`config.mk`:
```
export PLATFORM = ihp-sg13g2
export DESIGN_NAME = dma_req_arb
export DESIGN_NICKNAME = d
export VERILOG_FILES = /design/src/rtl/dma_pkg.sv /design/src/rtl/dma_rr_pick.sv /design/src/rtl/dma_req_arb.sv
export SDC_FILE = /design/constraint.sdc
export NUM_CORES = 1
export LEC_CHECK = 0
export BUFFER_PORTS_ARGS = -buffer_cell sg13g2_buf_2
export CORE_ASPECT_RATIO = 1.5
export CORE_MARGIN = 20
export CORE_UTILIZATION = 45
export CTS_CLUSTER_SIZE = 4
export DETAILED_ROUTE_END_ITERATION = 8
export PLACE_DENSITY = 0.76
export SLEW_MARGIN = 20
export SYNTH_ARGS = -nofsm -noshare
export SYNTH_HDL_FRONTEND = slang
export SYNTH_SLANG_ARGS = --single-unit
```
`constraint.sdc`:
```
create_clock -name clk -period 5.05 [get_ports clk]
set_input_delay 0.2525 -clock clk [delete_from_list [all_inputs] [get_ports clk]]
set_output_delay 0.2525 -clock clk [all_outputs]
set_load 0.05 [all_outputs]
```
`src/rtl/dma_pkg.sv`:
```
// rtl/dma_pkg.sv - shared types, field widths and helpers for the DMA request arbiter
//
// Purpose: arbitration-mode encodings, request field widths and the clamp
// that turns the programmed outstanding limit into the limit actually applied.
package dma_pkg;

  typedef enum logic {
    ARB_RR    = 1'b0,
    ARB_FIXED = 1'b1
  } arb_mode_e;

  localparam int unsigned ALEN_W = 8;
  localparam int unsigned SIZE_W = 3;

  // A programmed limit of 0, or one above the hard ceiling, falls back to the ceiling.
  function automatic int unsigned eff_max(input int unsigned cfg_max, input int unsigned hard_max);
    if (cfg_max == 0 || cfg_max > hard_max) begin
      return hard_max;
    end
    return cfg_max;
  endfunction

endpackage

```
`src/rtl/dma_rr_pick.sv`:
```
// rtl/dma_rr_pick.sv - N-way priority picker with a rotating search base
//
// Purpose: picks one requester, searching upward from i_base with wrap-around
// (round-robin) or from index 0 (fixed priority, lowest index wins).
// Ports:
//   i_req    N-bit request vector
//   i_base   search start index (ignored in fixed mode)
//   i_mode   arbitration mode (arb_mode_e encoding)
//   o_grant  one-hot grant, zero when nothing requests
//   o_idx    encoded index of the granted requester
//   o_valid  1 when some requester was picked
module dma_rr_pick
  import dma_pkg::*;
#(
  parameter int N = 4,
  parameter int W = 2
) (
  input  logic [N-1:0] i_req,
  input  logic [W-1:0] i_base,
  input  logic         i_mode,
  output logic [N-1:0] o_grant,
  output logic [W-1:0] o_idx,
  output logic         o_valid
);

  logic [W-1:0]   w_start;
  logic [2*N-1:0] w_dbl;
  logic [N-1:0]   w_rot;

  always_comb begin
    w_start = (i_mode == ARB_FIXED) ? '0 : i_base;
    // Doubling the vector then shifting gives a rotation where bit k is
    // requester (start + k) mod N, so the lowest set bit is the winner.
    w_dbl   = {i_req, i_req} >> w_start;
    w_rot   = w_dbl[N-1:0];
    o_valid = 1'b0;
    o_idx   = '0;
    o_grant = '0;
    for (int off = N - 1; off >= 0; off--) begin
      if (w_rot[off]) begin
        o_valid = 1'b1;
        o_idx   = W'((int'(w_start) + off) % N);
      end
    end
    if (o_valid) begin
      o_grant[o_idx] = 1'b1;
    end
  end

endmodule

```
`src/rtl/dma_req_arb.sv`:
```
// rtl/dma_req_arb.sv - multi-channel burst request arbiter with per-channel outstanding limit
//
// Purpose: merges NUM_CH channel request streams onto one AXI address port,
// tags each burst with its channel as the ID, and stops granting a channel
// once its issued-but-uncompleted bursts reach the effective limit.
// Ports:
//   clk, rst             clock, synchronous active-high reset
//   cfg_arb_mode         0 round-robin, 1 fixed priority
//   cfg_max_outs         per-channel outstanding limit (0 / too large = MAX_OUTS)
//   req_valid/req_ready  per-channel handshake; req_* fields flattened per channel
//   out_*                registered merged request (one slot)
//   cpl_valid, cpl_id    burst completion
//   ch_outs, ch_idle     per-channel outstanding counts and idle flags
//   proto_err(_clr)      sticky bad-completion flag and its clear
module dma_req_arb
  import dma_pkg::*;
#(
  parameter  int NUM_CH   = 4,
  parameter  int ADDR_W   = 32,
  parameter  int ID_W     = 4,
  parameter  int MAX_OUTS = 8,
  localparam int CH_W     = $clog2(NUM_CH),
  localparam int OUTS_W   = $clog2(MAX_OUTS + 1)
) (
  input  logic                       clk,
  input  logic                       rst,
  input  logic                       cfg_arb_mode,
  input  logic [OUTS_W-1:0]          cfg_max_outs,
  input  logic [NUM_CH-1:0]          req_valid,
  output logic [NUM_CH-1:0]          req_ready,
  input  logic [NUM_CH*ADDR_W-1:0]   req_addr,
  input  logic [NUM_CH*ALEN_W-1:0]   req_alen,
  input  logic [NUM_CH*SIZE_W-1:0]   req_size,
  output logic                       out_valid,
  input  logic                       out_ready,
  output logic [ADDR_W-1:0]          out_addr,
  output logic [ALEN_W-1:0]          out_alen,
  output logic [SIZE_W-1:0]          out_size,
  output logic [ID_W-1:0]            out_id,
  input  logic                       cpl_valid,
  input  logic [ID_W-1:0]            cpl_id,
  output logic [NUM_CH*OUTS_W-1:0]   ch_outs,
  output logic [NUM_CH-1:0]          ch_idle,
  output logic                       proto_err,
  input  logic                       proto_err_clr
);

  logic                r_valid;
  logic [ADDR_W-1:0]   r_addr;
  logic [ALEN_W-1:0]   r_alen;
  logic [SIZE_W-1:0]   r_size;
  logic [CH_W-1:0]     r_ch;
  logic [CH_W-1:0]     r_ptr;
  logic [OUTS_W-1:0]   r_outs [NUM_CH];
  logic                r_perr;

  logic [OUTS_W-1:0]   w_eff_max;
  logic [NUM_CH-1:0]   w_held;
  logic [OUTS_W:0]     w_pend [NUM_CH];
  logic [NUM_CH-1:0]   w_elig;
  logic [NUM_CH-1:0]   w_grant;
  logic [CH_W-1:0]     w_gidx;
  logic                w_gvalid;
  logic                w_can_load;
  logic                w_accept;
  logic                w_issue;
  logic [ADDR_W-1:0]   w_sel_addr;
  logic [ALEN_W-1:0]   w_sel_alen;
  logic [SIZE_W-1:0]   w_sel_size;
  logic [CH_W-1:0]     w_cpl_ch;
  logic                w_cpl_in_range;
  logic [NUM_CH-1:0]   w_inc;
  logic [NUM_CH-1:0]   w_dec;
  logic                w_cpl_bad;

  assign w_eff_max = OUTS_W'(eff_max(32'(cfg_max_outs), MAX_OUTS));

  // A request sitting in the slot has been granted but not yet counted, so it
  // counts against its channel's limit.
  always_comb begin
    for (int i = 0; i < NUM_CH; i++) begin
      w_held[i] = r_valid && (r_ch == CH_W'(i));
      w_pend[i] = (OUTS_W + 1)'(r_outs[i]) + (OUTS_W + 1)'(w_held[i]);
      w_elig[i] = req_valid[i] && (w_pend[i] < (OUTS_W + 1)'(w_eff_max));
    end
  end

  dma_rr_pick #(
    .N (NUM_CH),
    .W (CH_W)
  ) u_pick (
    .i_req   (w_elig),
    .i_base  (r_ptr),
    .i_mode  (cfg_arb_mode),
    .o_grant (w_grant),
    .o_idx   (w_gidx),
    .o_valid (w_gvalid)
  );

  assign w_can_load = !r_valid || out_ready;
  assign req_ready  = (w_can_load && !rst) ? w_grant : '0;
  assign w_accept   = w_gvalid && w_can_load && !rst;
  assign w_issue    = r_valid && out_ready;

  always_comb begin
    w_sel_addr = '0;
    w_sel_alen = '0;
    w_sel_size = '0;
    for (int i = 0; i < NUM_CH; i++) begin
      if (w_grant[i]) begin
        w_sel_addr = req_addr[i*ADDR_W +: ADDR_W];
        w_sel_alen = req_alen[i*ALEN_W +: ALEN_W];
        w_sel_size = req_size[i*SIZE_W +: SIZE_W];
      end
    end
  end

  always_ff @(posedge clk) begin
    if (rst) begin
      r_valid <= 1'b0;
      r_addr  <= '0;
      r_alen  <= '0;
      r_size  <= '0;
      r_ch    <= '0;
      r_ptr   <= '0;
    end else begin
      if (w_accept) begin
        r_valid <= 1'b1;
        r_addr  <= w_sel_addr;
        r_alen  <= w_sel_alen;
        r_size  <= w_sel_size;
        r_ch    <= w_gidx;
        r_ptr   <= (w_gidx == CH_W'(NUM_CH - 1)) ? '0 : w_gidx + CH_W'(1);
      end else if (out_ready) begin
        r_valid <= 1'b0;
      end
    end
  end

  assign w_cpl_ch       = cpl_id[CH_W-1:0];
  assign w_cpl_in_range = (32'(cpl_id) < 32'(NUM_CH));

  always_comb begin
    for (int i = 0; i < NUM_CH; i++) begin
      w_inc[i] = w_issue && (r_ch == CH_W'(i)) && (r_outs[i] != OUTS_W'(MAX_OUTS));
      w_dec[i] = cpl_valid && w_cpl_in_range && (w_cpl_ch == CH_W'(i)) && (r_outs[i] != '0);
    end
    // A valid completion that decrements nothing was out of range or hit a zero count.
    w_cpl_bad = cpl_valid && !(|w_dec);
  end

  always_ff @(posedge clk) begin
    if (rst) begin
      for (int i = 0; i < NUM_CH; i++) begin
        r_outs[i] <= '0;
      end
    end else begin
      for (int i = 0; i < NUM_CH; i++) begin
        if (w_inc[i] && !w_dec[i]) begin
          r_outs[i] <= r_outs[i] + OUTS_W'(1);
        end else if (w_dec[i] && !w_inc[i]) begin
          r_outs[i] <= r_outs[i] - OUTS_W'(1);
        end
      end
    end
  end

  always_ff @(posedge clk) begin
    if (rst) begin
      r_perr <= 1'b0;
    end else if (w_cpl_bad) begin
      r_perr <= 1'b1;
    end else if (proto_err_clr) begin
      r_perr <= 1'b0;
    end
  end

  assign out_valid = r_valid;
  assign out_addr  = r_addr;
  assign out_alen  = r_alen;
  assign out_size  = r_size;
  assign out_id    = ID_W'(r_ch);
  assign proto_err = r_perr;

  always_comb begin
    for (int i = 0; i < NUM_CH; i++) begin
      ch_outs[i*OUTS_W +: OUTS_W] = r_outs[i];
      ch_idle[i]                  = (r_outs[i] == '0) && !w_held[i];
    end
  end

endmodule

```
## Word level (Yosys, flattened, before mapping)

Memory sizes are Yosys's and may differ from the RTL's.
Index checks and enable logic that the tools add are counted.

- Flip-flop bits (word level): 49
- Latch bits: 0
- Bits in writable memories: 16
- Memory bits (read-only): 0
- Input port bits: 190
- Output and inout port bits: 73
- Logic and storage cells: 197
- Memories kept: 1

- Add/subtract/negate cells: 16
- Multiply operators: 0
- Divide/modulo/power cells: 0
- $lt $le $gt $ge: 8
- Equality and inequality tests: 11
- Shift-type cells: 1
- Multiplexer cells: 71
- Bitwise logic cells: 8
- Reductions and logical operators: 74

Memories:

| memory | words | width | read ports | clocked after memory_dff | write ports | RTL line | text |
|---|---|---|---|---|---|---|---|
| r_outs | 4 | 4 | 4 | 0 | 4 | dma_req_arb.sv:54 | `logic [OUTS_W-1:0] r_outs [NUM_CH];` |

Operators by type and width:

| operator | count |
|---|---|
| 32-bit two-way mux | 4 |
| 4-bit two-way mux | 12 |
| 1-bit logical AND | 43 |
| 1-bit two-way mux | 40 |
| 8-bit two-way mux | 4 |
| 4-bit by 1-bit adder with 5-bit output | 4 |
| 4-bit logical NOT | 5 |
| 5-bit by 4-bit less-than comparator with 1-bit output | 4 |
| 4-bit by 1-bit adder with 4-bit output, second input constant | 4 |
| 4-bit != test, second input constant | 4 |
| 4-bit nonzero test | 4 |
| 4-bit by 1-bit subtractor with 4-bit output, second input constant | 4 |
| 1-bit logical NOT | 15 |
| 2-bit two-way mux | 6 |
| 3-bit two-way mux | 4 |
| 2-bit equality test, second input constant | 5 |
| 1-bit bitwise OR | 8 |
| 8-bit by 2-bit >> shifter with 4-bit output | 1 |
| 2-bit by 1-bit adder with 2-bit output, second input constant | 2 |
| 2-bit adder, second input constant | 2 |
| 2-bit by 1-bit equality test with 1-bit output, second input constant | 2 |
| 4-bit greater-than comparator, second input constant | 1 |
| 2-bit logical NOT | 2 |
| 4-bit by 3-bit less-than comparator with 1-bit output, second input constant | 1 |
| other kinds (6) | 8 |

## Depth between registers and ports, before layout

Gate-level depths: netlist (run 1).

- Depth in word-level cells: 20
- Depth in mapped cells: 16
- Depth with buffers taken out: 10

## Modules after synthesis

A second synthesis (run 1) with hierarchy kept.

- Cell total of the unflattened synthesis: 725
- Area, all modules: 9655.7 µm²

Modules (own cells, without submodules):

| module | times used | cells an instance | area each (µm²) | seq. area each (µm²) |
|---|---|---|---|---|
| dma_req_arb | 1 | 691 | 9329.2 | 3184.3 |
| dma_rr_pick | 1 | 34 | 326.5 | 0.0 |

## Worst setup path before layout (run 1)

No wires, ideal clock.

- Path kind: flip-flop to output port
- Start point: register r_valid, in the netlist out_valid
- End point: output port req_ready[3]
- Arrival time: 2.224 ns
- Data required time: 4.798 ns
- Setup slack: 2.574 ns
- Cell stages (with the launch flop): 17
- Buffers on the path: 6
- Cell sequence: dfrbpq_1 buf_8 nor2b_2 buf_8 and2_1 buf_8 nand3_1 a221oi_1 nand2b_2 a21o_1 a22oi_1 buf_4 nand2_1 buf_8 buf_4 nor2b_2 nor2b_1

- Longest elaborated chain between the ends: 15
- Elaborated cells between the ends (all ways): 35
- Those cells by class: add/sub (4); order compare (6); shift (1); mux (12); reduce/logical (12)

Ends and longest elaborated chain:

| item | RTL line | text |
|---|---|---|
| from (decl) | dma_req_arb.sv:48 | `logic r_valid;` |
| from (signal assigned) | dma_req_arb.sv:120 | `r_valid <= 1'b0;` |
| from (signal assigned) | dma_req_arb.sv:128 | `r_valid <= 1'b1;` |
| from (signal assigned) | dma_req_arb.sv:135 | `r_valid <= 1'b0;` |
| 1-bit logical AND | dma_req_arb.sv:82 | `w_held[i] = r_valid && (r_ch == CH_W'(i));` |
| 4-bit by 1-bit adder with 5-bit output | dma_req_arb.sv:83 | `w_pend[i] = (OUTS_W + 1)'(r_outs[i]) + (OUTS_W + 1)'(w_held[i]);` |
| 5-bit by 4-bit less-than comparator with 1-bit output | dma_req_arb.sv:84 | `w_elig[i] = req_valid[i] && (w_pend[i] < (OUTS_W + 1)'(w_eff_max));` |
| 1-bit logical AND | dma_req_arb.sv:84 |  |
| 8-bit by 2-bit >> shifter with 4-bit output | dma_rr_pick.sv:34 | `w_dbl = {i_req, i_req} >> w_start;` |
| 2-bit two-way mux (4 in series) | dma_rr_pick.sv:40 | `if (w_rot[off]) begin` |
| 2-bit by 3-bit less-than comparator with 1-bit output (not written as such) or 2-bit by 1-bit >= comparator with 1-bit output (tied branches) | dma_rr_pick.sv:46 | `o_grant[o_idx] = 1'b1;` |
| 1-bit logical AND (not written as such) | dma_rr_pick.sv:46 |  |
| 1-bit two-way mux (not written as such) | dma_rr_pick.sv:46 |  |
| 1-bit demux with 2-bit select | dma_rr_pick.sv:46 |  |
| 4-bit two-way mux | dma_rr_pick.sv:45 | `if (o_valid) begin` |
| 4-bit two-way mux * | dma_req_arb.sv:101 | `assign req_ready = (w_can_load && !rst) ? w_grant : '0;` |
| to (decl) | dma_req_arb.sv:30 | `output logic [NUM_CH-1:0] req_ready,` |

Mark *: on every way between the ends. The rest lies on a longest branch, timed or not.

## Worst setup path after layout (run 1)

- Start point: register r_valid, in the netlist out_valid
- End point: output port req_ready[0]

The elaborated chain is that of the path after synthesis.

==> impl_results.md, run 1 <==
- Status: finished, violations left
- Violated checks: fanout limit
- Layout area overhead: 29.98%
- Min Tclk post-route: 3.221 ns
- Max VDD drop: 0.01381 V
- Largest net degree at the start of global routing: 17
- WP data required: 4.80 ns
- Fin worst setup slack: 1.829 ns
- Relative slew margins: 78.81%
- Die W: 168.0 um
- Max-fanout violation count: 1
- Dpl hpwl: 26170 um
- Final Util: 59.53%
- Mapped Area: 0.01105 sq mm
- First-pass GRT wire length: 47350 um
- Crit path launch type: flop
- Row count: 50
- NumNets Final: 1357
- Htree depth: 4
- Syn_area_per_cell: 13.49 sq um
- Cells after Synth: 819
- Height of the chip: 231.9 um
- Worst slack at placement: 2.063 ns
- RSZ-0062 raised after global routing: false
- Initial Utilization: 45.80%
- Postcts setup bufs: 0
- Gr usage total: 10.79%
- Critical path fanouts, max: 8
- Core area: 0.02413 sq mm
- Critical Path Sink Type: primary output
- Vias: 6939
- DRT Pass-1 Iters: 5
- Vias per cell: 5.881
- Initial antenna violation count: 0
- Slew @ Worst Pin: 0.5313 ns
- Gr ovfl total: 0
- WP data arrival: 2.97 ns
- Die area: 0.03895 sq mm
- Drt wl/cell: 26.53 um
- Synth cell types: 35
- Root Driver: buf_8
- Fmax achieved: 310.5 MHz
- TNS Setup: 0 ns
- CTS Buffer Depth: 2
- Clock slew at reported path FFs: 0.03 ns
- Clock skew: 0.005362 ns
- Seq/Total Area, Yosys: 28.81%
- Final cycle utilization of the critical path: 63.78%
- Slew Limit Fails: 0
- Vias in the first global route: 6870
- Hold_buf cts: 0
- P_leak: 0.6837 uW
- Hold Path Class: primary input to flop
- ANT cells: 0
- TritonCTS Buffers: 17
- Setup violators final: 0
- Initial DRC Count: 549
- Hold Violations, Final: 0
- Max-Cap Viols: 0
- Internal reg-to-reg setup slack: 2.05 ns
- Pwr Density: 153.8 mW/mm^2
- Skew-Pair Late Insertion Delay: 0.29 ns
- Routed wire length: 31310 um
- Post-CTS Resized: 0
- Share of cells above drive strength 1: 23.98%
- Tap cells: 0
- Syn. warnings: 1
- Gpl congestion: 0.6343
- I/O Pins: 263
- CTS tree: done
- I/O Buffers: 260
- CP Class: flop to primary output
- Number of clock sinks: 65
- Routed Antenna Nets: 0
- DR DRC count: 0
- Yosys reg bits: 65
-- worst max-delay path: stages (launching register included) --
cell      delay [ns]
dfrbpq_1        0.27
nor2b_2         0.23
and2_1          0.21
nand3_1         0.16
a221oi_1        0.16
nand2b_2        0.15
nand3_1         0.10
a221oi_1        0.47
buf_1           0.26
buf_1           0.18
buf_1           0.18
and4_1          0.16
buf_2           0.15
-- metal layers --
| metal | part of all wire (%) | routed length (um) | GRT usage [%] | vias to the layer above |
|---|---|---|---|---|
| Metal5 | 0.022 | 7 | 0 | - |
| Metal4 | 3.9 | 1224 | 0.03477 | 2 |
| Metal3 | 46 | 14380 | 17.28 | 235 |
| Metal2 | 50 | 15700 | 26.92 | 3137 |
| Metal1 | - | - | - | 3565 |
-- state kept, by name, indices dropped and copies added, names as in the netlist --
register and flops:
out_addr 32, r_outs 16, out_alen 8, out_size 3, r_ch 2, r_ptr 2, out_valid 1, proto_err 1
-- logic make-up after synthesis --
logic type	after synthesis	share of synthesized area [%]
simple gates	288	26.84
compound gates	197	19.21
other cells	2	0.1313
xor+xnor	22	2.890
mux	44	7.224
buf+inv	201	14.89
flops	65	28.81
-- power by group --
group | internal, uW | total (uW) | switching (uW)
sequential | 822 | 860 | 37.8
combinational | 237 | 660 | 422
clock | 482 | 689 | 207
total | 1540 | 2210 | 667
-- stage by stage --
stage	instance area, sq um	std cells	hold slack, ns	power (uW)
floorplan	11520	884	0.2732	1331
global placement	13530	1148	0.2946	1516
CTS	14360	1180	0.1371	2216
detailed placement	13530	1148	0.3034	1522
finish	14360	1180	0.1655	2209
global route	14360	1180	0.1461	2302
-- synth_stat cells --
| library cell | count | area (sq um) |
|---|---|---|
| nand3_1 | 16 | 145.2 |
| nor2b_2 | 2 | 25.40 |
| and3_2 | 1 | 12.70 |
| tiehi | 1 | 7.258 |
| nor3_1 | 14 | 127.0 |
| a221oi_1 | 53 | 769.3 |
| and2_1 | 10 | 90.72 |
| a22oi_1 | 6 | 65.09 |
| nor2_1 | 35 | 254.0 |
| tielo | 1 | 7.258 |
| a21o_1 | 10 | 127.0 |
| nand2_2 | 1 | 10.89 |
| xnor2_1 | 18 | 261.3 |
| o21ai_1 | 66 | 598.8 |
| or2_1 | 6 | 54.43 |
| xor2_1 | 4 | 58.06 |
| nand2b_2 | 1 | 14.52 |
| nor2b_1 | 10 | 90.72 |
| buf_2 | 21 | 190.5 |
| and3_1 | 3 | 38.10 |
| buf_4 | 13 | 188.7 |
| buf_1 | 47 | 341.1 |
| nand3b_1 | 3 | 38.10 |
| nor4_1 | 3 | 32.66 |
| and4_1 | 87 | 1263 |
| inv_1 | 105 | 571.5 |
| nand2b_1 | 16 | 145.2 |
| mux2_1 | 44 | 798.3 |
| nand2_1 | 71 | 515.3 |
| dfrbpq_1 | 65 | 3184 |
| nor3_2 | 1 | 16.33 |
| or3_1 | 3 | 38.10 |
| a21oi_1 | 62 | 562.5 |
| buf_8 | 15 | 353.8 |
| nand4_1 | 5 | 54.43 |
-- path summary, 6_finish.rpt --
check,startpoint,end,depth (start not counted)
max,out_valid,req_ready[0],12
min,cpl_valid,proto_err,3
min reg2reg,r_ptr[0],r_ptr[0],2
max reg2reg,out_valid,out_addr[0],15
-- layout make-up --
type / count / area, sq um
clock buffers: 17 / 749.3
clock inverters: 15 / 81.65
fillers: 1408 / 9767
inverters: 105 / 571.5
multi-input cells: 551 / 6207
flip-flops and latches: 65 / 3184
tie cells: 67 / 486.3
repair buffers: 360 / 3084
-- cell usage in the layout, fill, tap and decap left out, types with 3 or more instances in the layout --
cell type / instances
nand2_1: 71
nand4_1: 5
or2_1: 6
buf_2: 260
nand3b_1: 3
inv_1: 120
xnor2_1: 18
and4_1: 87
nor4_1: 3
or3_1: 3
a221oi_1: 53
nor2b_1: 10
nor2_1: 35
and2_1: 10
a21o_1: 10
mux2_1: 44
nand2b_1: 16
nor3_1: 14
nand3_1: 16
a21oi_1: 62
a22oi_1: 6
buf_1: 100
xor2_1: 4
tiehi: 65
dfrbpq_1: 65
and3_1: 3
o21ai_1: 66
buf_16: 16
(Power assumes the default switching activity.)
==> inputs of run 2 (changes only) <==
--- a/config.mk
+++ b/config.mk
@@ -11,7 +11,7 @@
 export CORE_UTILIZATION = 45
 export CTS_CLUSTER_SIZE = 4
 export DETAILED_ROUTE_END_ITERATION = 8
-export PLACE_DENSITY = 0.76
+export PLACE_DENSITY = 0.79
 export SLEW_MARGIN = 20
 export SYNTH_ARGS = -nofsm -noshare
 export SYNTH_HDL_FRONTEND = slang
==> constraint.sdc (replaced) <==
create_clock -name clk -period 2.74 [get_ports clk]
set_input_delay 0.137 -clock clk [delete_from_list [all_inputs] [get_ports clk]]
set_output_delay 0.137 -clock clk [all_outputs]
set_load 0.05 [all_outputs]
==> impl_results.md, run 2 (synthesis results as in run 1) <==
- Status: finished, violations left
- Violated checks: fanout limit
- Number of clock sinks: 65
- Routing usage on Metal3: 17.35%
- Clock skew: 0.006372 ns
- Routed Antenna Nets: 0
- Routed wire length: 31650 um
- Max-Cap Viols: 0
- Internal power: 2870 uW
- Worst path depth: 12
- Final cycle utilization of the critical path: 93.36%
- Initial DRC Count: 476
- Htree depth: 4
- Max-fanout violation count: 1
- Largest stage delay, worst path: 0.27 ns
- I/O Pins: 263
- Vias in the first global route: 6904
- CTS tree: done
- Hold Violations, Final: 0
- Layout area overhead: 32.29%
- TNS Setup: 0 ns
- Root Driver: buf_8
- Setup violators final: 0
- Vias: 6942
- Commonest cells after routing, fill and taps aside: buf_2 (269), inv_1 (120), buf_1 (115), and4_1 (87), nand2_1 (70)
- Tap cells: 0
- Slew Limit Fails: 0
- Clock Power Share: 30.9%
- Height of the chip: 231.9 um
- Die area: 0.03895 sq mm
- Row count: 50
- CTS Buffer Depth: 2
- Switching Share: 30.12%
- Metal4 Use GR: 0.1623%
- Drt wl/cell: 26.23 um
- CP top delay family: simple AND/OR/NAND/NOR gates
- Initial antenna violation count: 0
- Clock slew at reported path FFs: 0.03 ns
- Final Total Pwr: 4108 uW
- First-pass GRT wire length: 47220 um
- Share of cells above drive strength 1: 24.61%
- DR DRC count: 0
- Dpl hpwl: 26440 um
- Core area: 0.02413 sq mm
- Skew-Pair Late Insertion Delay: 0.29 ns
- Gr usage total: 10.75%
- Worst Path Buf+Inv: 4
- Die W: 168.0 um
- CP Class: flop to primary output
- Worst R2R Path Depth: 13
- Critical path fanouts, max: 8
- Hold Path Class: primary input to flop
- GRT Max-Usage Layer: Metal2
- Fin Hold WS: 0.03808 ns
- NumNets Final: 1384
- Net Switching: 1237 uW
- Pwr Density: 281.0 mW/mm^2
- P_leak: 0.6775 uW
- Crit path launch type: flop
- GRT Metal2 Usage: 26.54%
- Min Tclk post-route: 2.558 ns
- WP data required: 2.60 ns
- Commonest non-fill, non-tap cell in the layout: buf_2
- Slew @ Worst Pin: 0.2708 ns
- Gpl congestion: 0.6314
- WP data arrival: 2.42 ns
- Initial Utilization: 45.80%
- Most Frequent Cell on Critical Path: buf_1
- DRT Pass-1 Iters: 5
- Hold path depth: 3
- Slowest-stage cell, CP: dfrbpq_1
- Cells along the critical path: nor2b_2, and2_2, nand3_1, a221oi_1, nand2b_2, a221oi_1, nand2_2, buf_1, buf_1, buf_1, and4_1, buf_2
- Vias per cell: 5.751
- Gr ovfl total: 0
- Largest register FFs: 32
- Combinational power share: 30.6%
- Critical Path Sink Type: primary output
- ANT cells: 0
- Relative slew margins: 89.20%
- Max VDD drop: 0.005475 V
- I/O Buffers: 260
- Fmax achieved: 390.9 MHz
- Final Util: 60.59%
- Largest net degree at the start of global routing: 17
- TritonCTS Buffers: 17
- Seq pwr share: 38.5%
run 2: cell types whose count changed in the layout (fill, tap and decap cells not counted), sizes merged:
cell	previous run	this run
buf	377	403
dlygate4sd3	0	1
run 2: worst paths after layout:
path / start / to / slack (ns)
worst max-delay path: out_valid / req_ready[0] / 0.18
worst min-delay path: cpl_valid / proto_err / 0.04
worst max register to register: out_valid / out_addr[15] / 0.27
worst min register to register: proto_err / proto_err / 0.31
run 2: repair_timing:
item / 4_1_cts / 5_1_grt
gates resized for setup: 0 / 8
hold buffers: 1 / 0
endpoints found under the hold margin: 1 / 0
pin swaps: 1 / 2
endpoints found under the setup margin: 1 / 5
setup buffers: 3 / 7
run 2: per-layer routing:
| metal | routed length (um) | part of all wire [%] |
|---|---|---|
| Metal2 | 15770 | 50 |
| Metal4 | 1246 | 3.9 |
| Metal5 | 9 | 0.028 |
| Metal3 | 14630 | 46 |
run 2: worst register-to-register path, stage delays in order (launching register included):
cell      delay, ns
dfrbpq_1       0.27
nor2b_2        0.18
and2_2         0.17
nand3_1        0.14
a221oi_1       0.20
nand2b_2       0.14
a221oi_1       0.24
buf_1          0.20
buf_1          0.20
buf_1          0.21
a21oi_1        0.12
and4_1         0.13
a221oi_1       0.09
o21ai_1        0.07
run 2: layout make-up:
type                       instances  area (sq um)
sequential                        65          3184
tie                               67         486.3
multi-input combinational        551          6218
timing repair buffer             387          3329
inverter                         105         571.5
fill                            1362          9511
clock inverter                    15         81.65
clock buffer                      17         749.3
run 2: stage by stage:
stage	area [sq um]	instances	setup WS, ns
6_report	14620	1207	0.1819
5_1_grt	14620	1207	-0.01957
2_1_floorplan	11520	884	0.3793
4_1_cts	14550	1200	0.03078
3_5_place_dp	13680	1164	0.2431
3_3_place_gp	13680	1164	0.3260
run 2: power groups by stage:
stage / sequential [uW] / clock [uW] / combinational [uW]
after floorplan: 1840 / 0 / 611
after global placement: 1590 / 0 / 1220
after detailed placement: 1590 / 0 / 1230
after CTS: 1580 / 1290 / 1240
after global routing: 1600 / 1320 / 1350
final: 1580 / 1270 / 1260
==> inputs of run 3 (changes only) <==
--- a/config.mk
+++ b/config.mk
@@ -5,13 +5,13 @@
 export SDC_FILE = /design/constraint.sdc
 export NUM_CORES = 1
 export LEC_CHECK = 0
-export BUFFER_PORTS_ARGS = -buffer_cell sg13g2_buf_2
 export CORE_ASPECT_RATIO = 1.5
 export CORE_MARGIN = 20
-export CORE_UTILIZATION = 45
+export CORE_UTILIZATION = 59
 export CTS_CLUSTER_SIZE = 4
 export DETAILED_ROUTE_END_ITERATION = 8
-export PLACE_DENSITY = 0.79
+export DONT_BUFFER_PORTS = 1
+export PLACE_DENSITY = 0.82
 export SLEW_MARGIN = 20
 export SYNTH_ARGS = -nofsm -noshare
 export SYNTH_HDL_FRONTEND = slang
==> impl_results.md, run 3 (synthesis results as in run 1) <==
- Max-Cap Viols: 0
- Commonest non-fill, non-tap cell in the layout: inv_1
- Gr ovfl total: 0
- Gr usage total: 12.68%
- Drt wl/cell: 31.73 um
- Core area: 0.01810 sq mm
- Hold Violations, Final: 0
- Row count: 43
- Tap cells: 0
- Setup crit end: req_ready[2]
- Clock skew: 0.004557 ns
- CP Class: flop to primary output
- Routed wire length: 30460 um
- DR DRC count: 0
- Setup violators final: 0
- Fmax achieved: 378.5 MHz
- Vias: 6647
- Relative slew margins: 81.35%
- Critical path fanouts, max: 8
- Internal reg-to-reg setup slack: 0.20 ns
- Critical R2R Launch: out_valid
- Cells along the critical path: buf_1, nand3b_1, buf_4, buf_1, o21ai_1, a21o_1, a21oi_1, a221oi_1, a21o_1, nand3_1, nand2_2, buf_2, buf_1, nor2b_1, buf_8
- Largest register FFs: 32
- Initial Utilization: 61.06%
- Final cycle utilization of the critical path: 96.42%
- Critical Path Sink Type: primary output
- Min Tclk post-route: 2.642 ns
- Max VDD drop: 0.009245 V
- Crit path launch type: flop
- Fin Hold WS: 0.02981 ns
- DRT Pass-1 Iters: 6
- Worst R2R Path Depth: 14
- TNS Setup: 0 ns
- Clock slew at reported path FFs: 0.03 ns
- Dpl hpwl: 25370 um
- WP data arrival: 2.51 ns
- Die W: 151.7 um
- Skew-Pair Late Insertion Delay: 0.29 ns
- Hold Path Class: primary input to flop
- Violated checks: fanout limit
- Commonest cells after routing, fill and taps aside: inv_1 (120), buf_1 (110), and4_1 (87), nand2_1 (69), o21ai_1 (66)
- Slew @ Worst Pin: 0.4675 ns
- ANT cells: 0
- Routed Antenna Nets: 0
- Pwr Density: 312.7 mW/mm^2
- Status: finished, violations left
- Most Frequent Cell on Critical Path: buf_1
- WP data required: 2.60 ns
- Htree depth: 4
- Initial DRC Count: 707
- Largest net degree at the start of global routing: 20
- Vias in the first global route: 6067
- DR WL Metal3: 12480 um
- Metal4 Wirelength: 3223 um
- Slew Limit Fails: 0
- Vias per cell: 6.924
- Share of cells above drive strength 1: 5.521%
- First-pass GRT wire length: 44270 um
- Metal2 wire length: 14630 um
- Gpl congestion: 0.6743
- Die area: 0.03151 sq mm
- TritonCTS Buffers: 17
- Initial antenna violation count: 0
- Fillcell total: 894
- End of the worst register-to-register path: out_alen[4]
- I/O Pins: 263
- Slowest-stage cell, CP: dfrbpq_1
- Number of clock sinks: 65
- Height of the chip: 207.6 um
- NumNets Final: 1137
- Multi-input gate area: 0.006222 sq mm
- Worst Setup SP: r_ch[0]
- Max-fanout violation count: 1
- Root Driver: buf_8
- Largest stage delay, worst path: 0.18 ns
- CTS Buffer Depth: 2
- Layout area overhead: 13.30%
- P_leak: 0.4212 uW
- Final Util: 69.18%
- Sequential cell area: 0.003184 sq mm
- I/O Buffers: 0
- CTS tree: done
## run 3: cell types whose count changed in the layout (fill, tap and decap cells not counted), sizes merged
cell	previous run	this run
buf	403	153
dlygate4sd3	1	4
## run 3: repair_timing
action                     CTS  global route
hold endpoints to repair    19             0
pin swaps                    0             2
setup endpoints to repair    2            36
gates resized for setup      1             5
hold buffers                 4             0
gates cloned                 0             0
setup buffers                2             8
## run 3: how the worst min path moves through the flow
stage | startpoint | to | slack [ns] | cells after the start
final | rst | r_ptr[1] | 0.03 | 3
after global routing | req_addr[65] | out_addr[1] | 0.03 | 3
after CTS | req_addr[81] | out_addr[17] | 0.02 | 3
after detailed placement | rst | r_outs[2][2] | 0.21 | 1
after global placement | rst | r_outs[2][2] | 0.21 | 1
after floorplan | cpl_valid | proto_err | 0.25 | 2
## run 3: critical path: cells and delay by family (launching register included)
family,cells,cell delay (ns)
DFF,1,0.18
buffers and inverters,6,0.78
AOI/OAI and AO/OA,5,0.62
and+or+nand+nor,4,0.62
## run 3: area by class of cell
cell class                      instances  area share, %
Multi-Input combinational cell        551          49.69
Sequential cell                        65          25.43
Timing Repair Buffer                  140          9.796
Clock buffer                           17          5.985
Inverter                              105          4.565
Tie cell                               67          3.883
Clock inverter                         15         0.6521
## run 3: stage by stage
step | cell area [sq um] | std cells | setup slack (ns) | total power [uW]
2_1_floorplan | 11520 | 884 | 0.3793 | 2454
6_report | 12520 | 960 | 0.09798 | 3916
5_1_grt | 12520 | 960 | -0.001123 | 4063
3_5_place_dp | 11500 | 911 | 0.1495 | 2646
3_3_place_gp | 11500 | 911 | 0.2909 | 2614
4_1_cts | 12410 | 949 | 0.01569 | 3920
## run 3: routing by layer
metal	GRT usage (%)	share of wire, %	vias up
Metal1	-	-	3134
Metal2	33.55	48	3026
Metal3	17.71	41	471
Metal4	1.939	11	16
Metal5	0	0.39	-
## run 3: where the power goes
part	internal, uW	switching, uW
clock network	888	362
registers	1520	359
logic	331	458
total	2740	1180
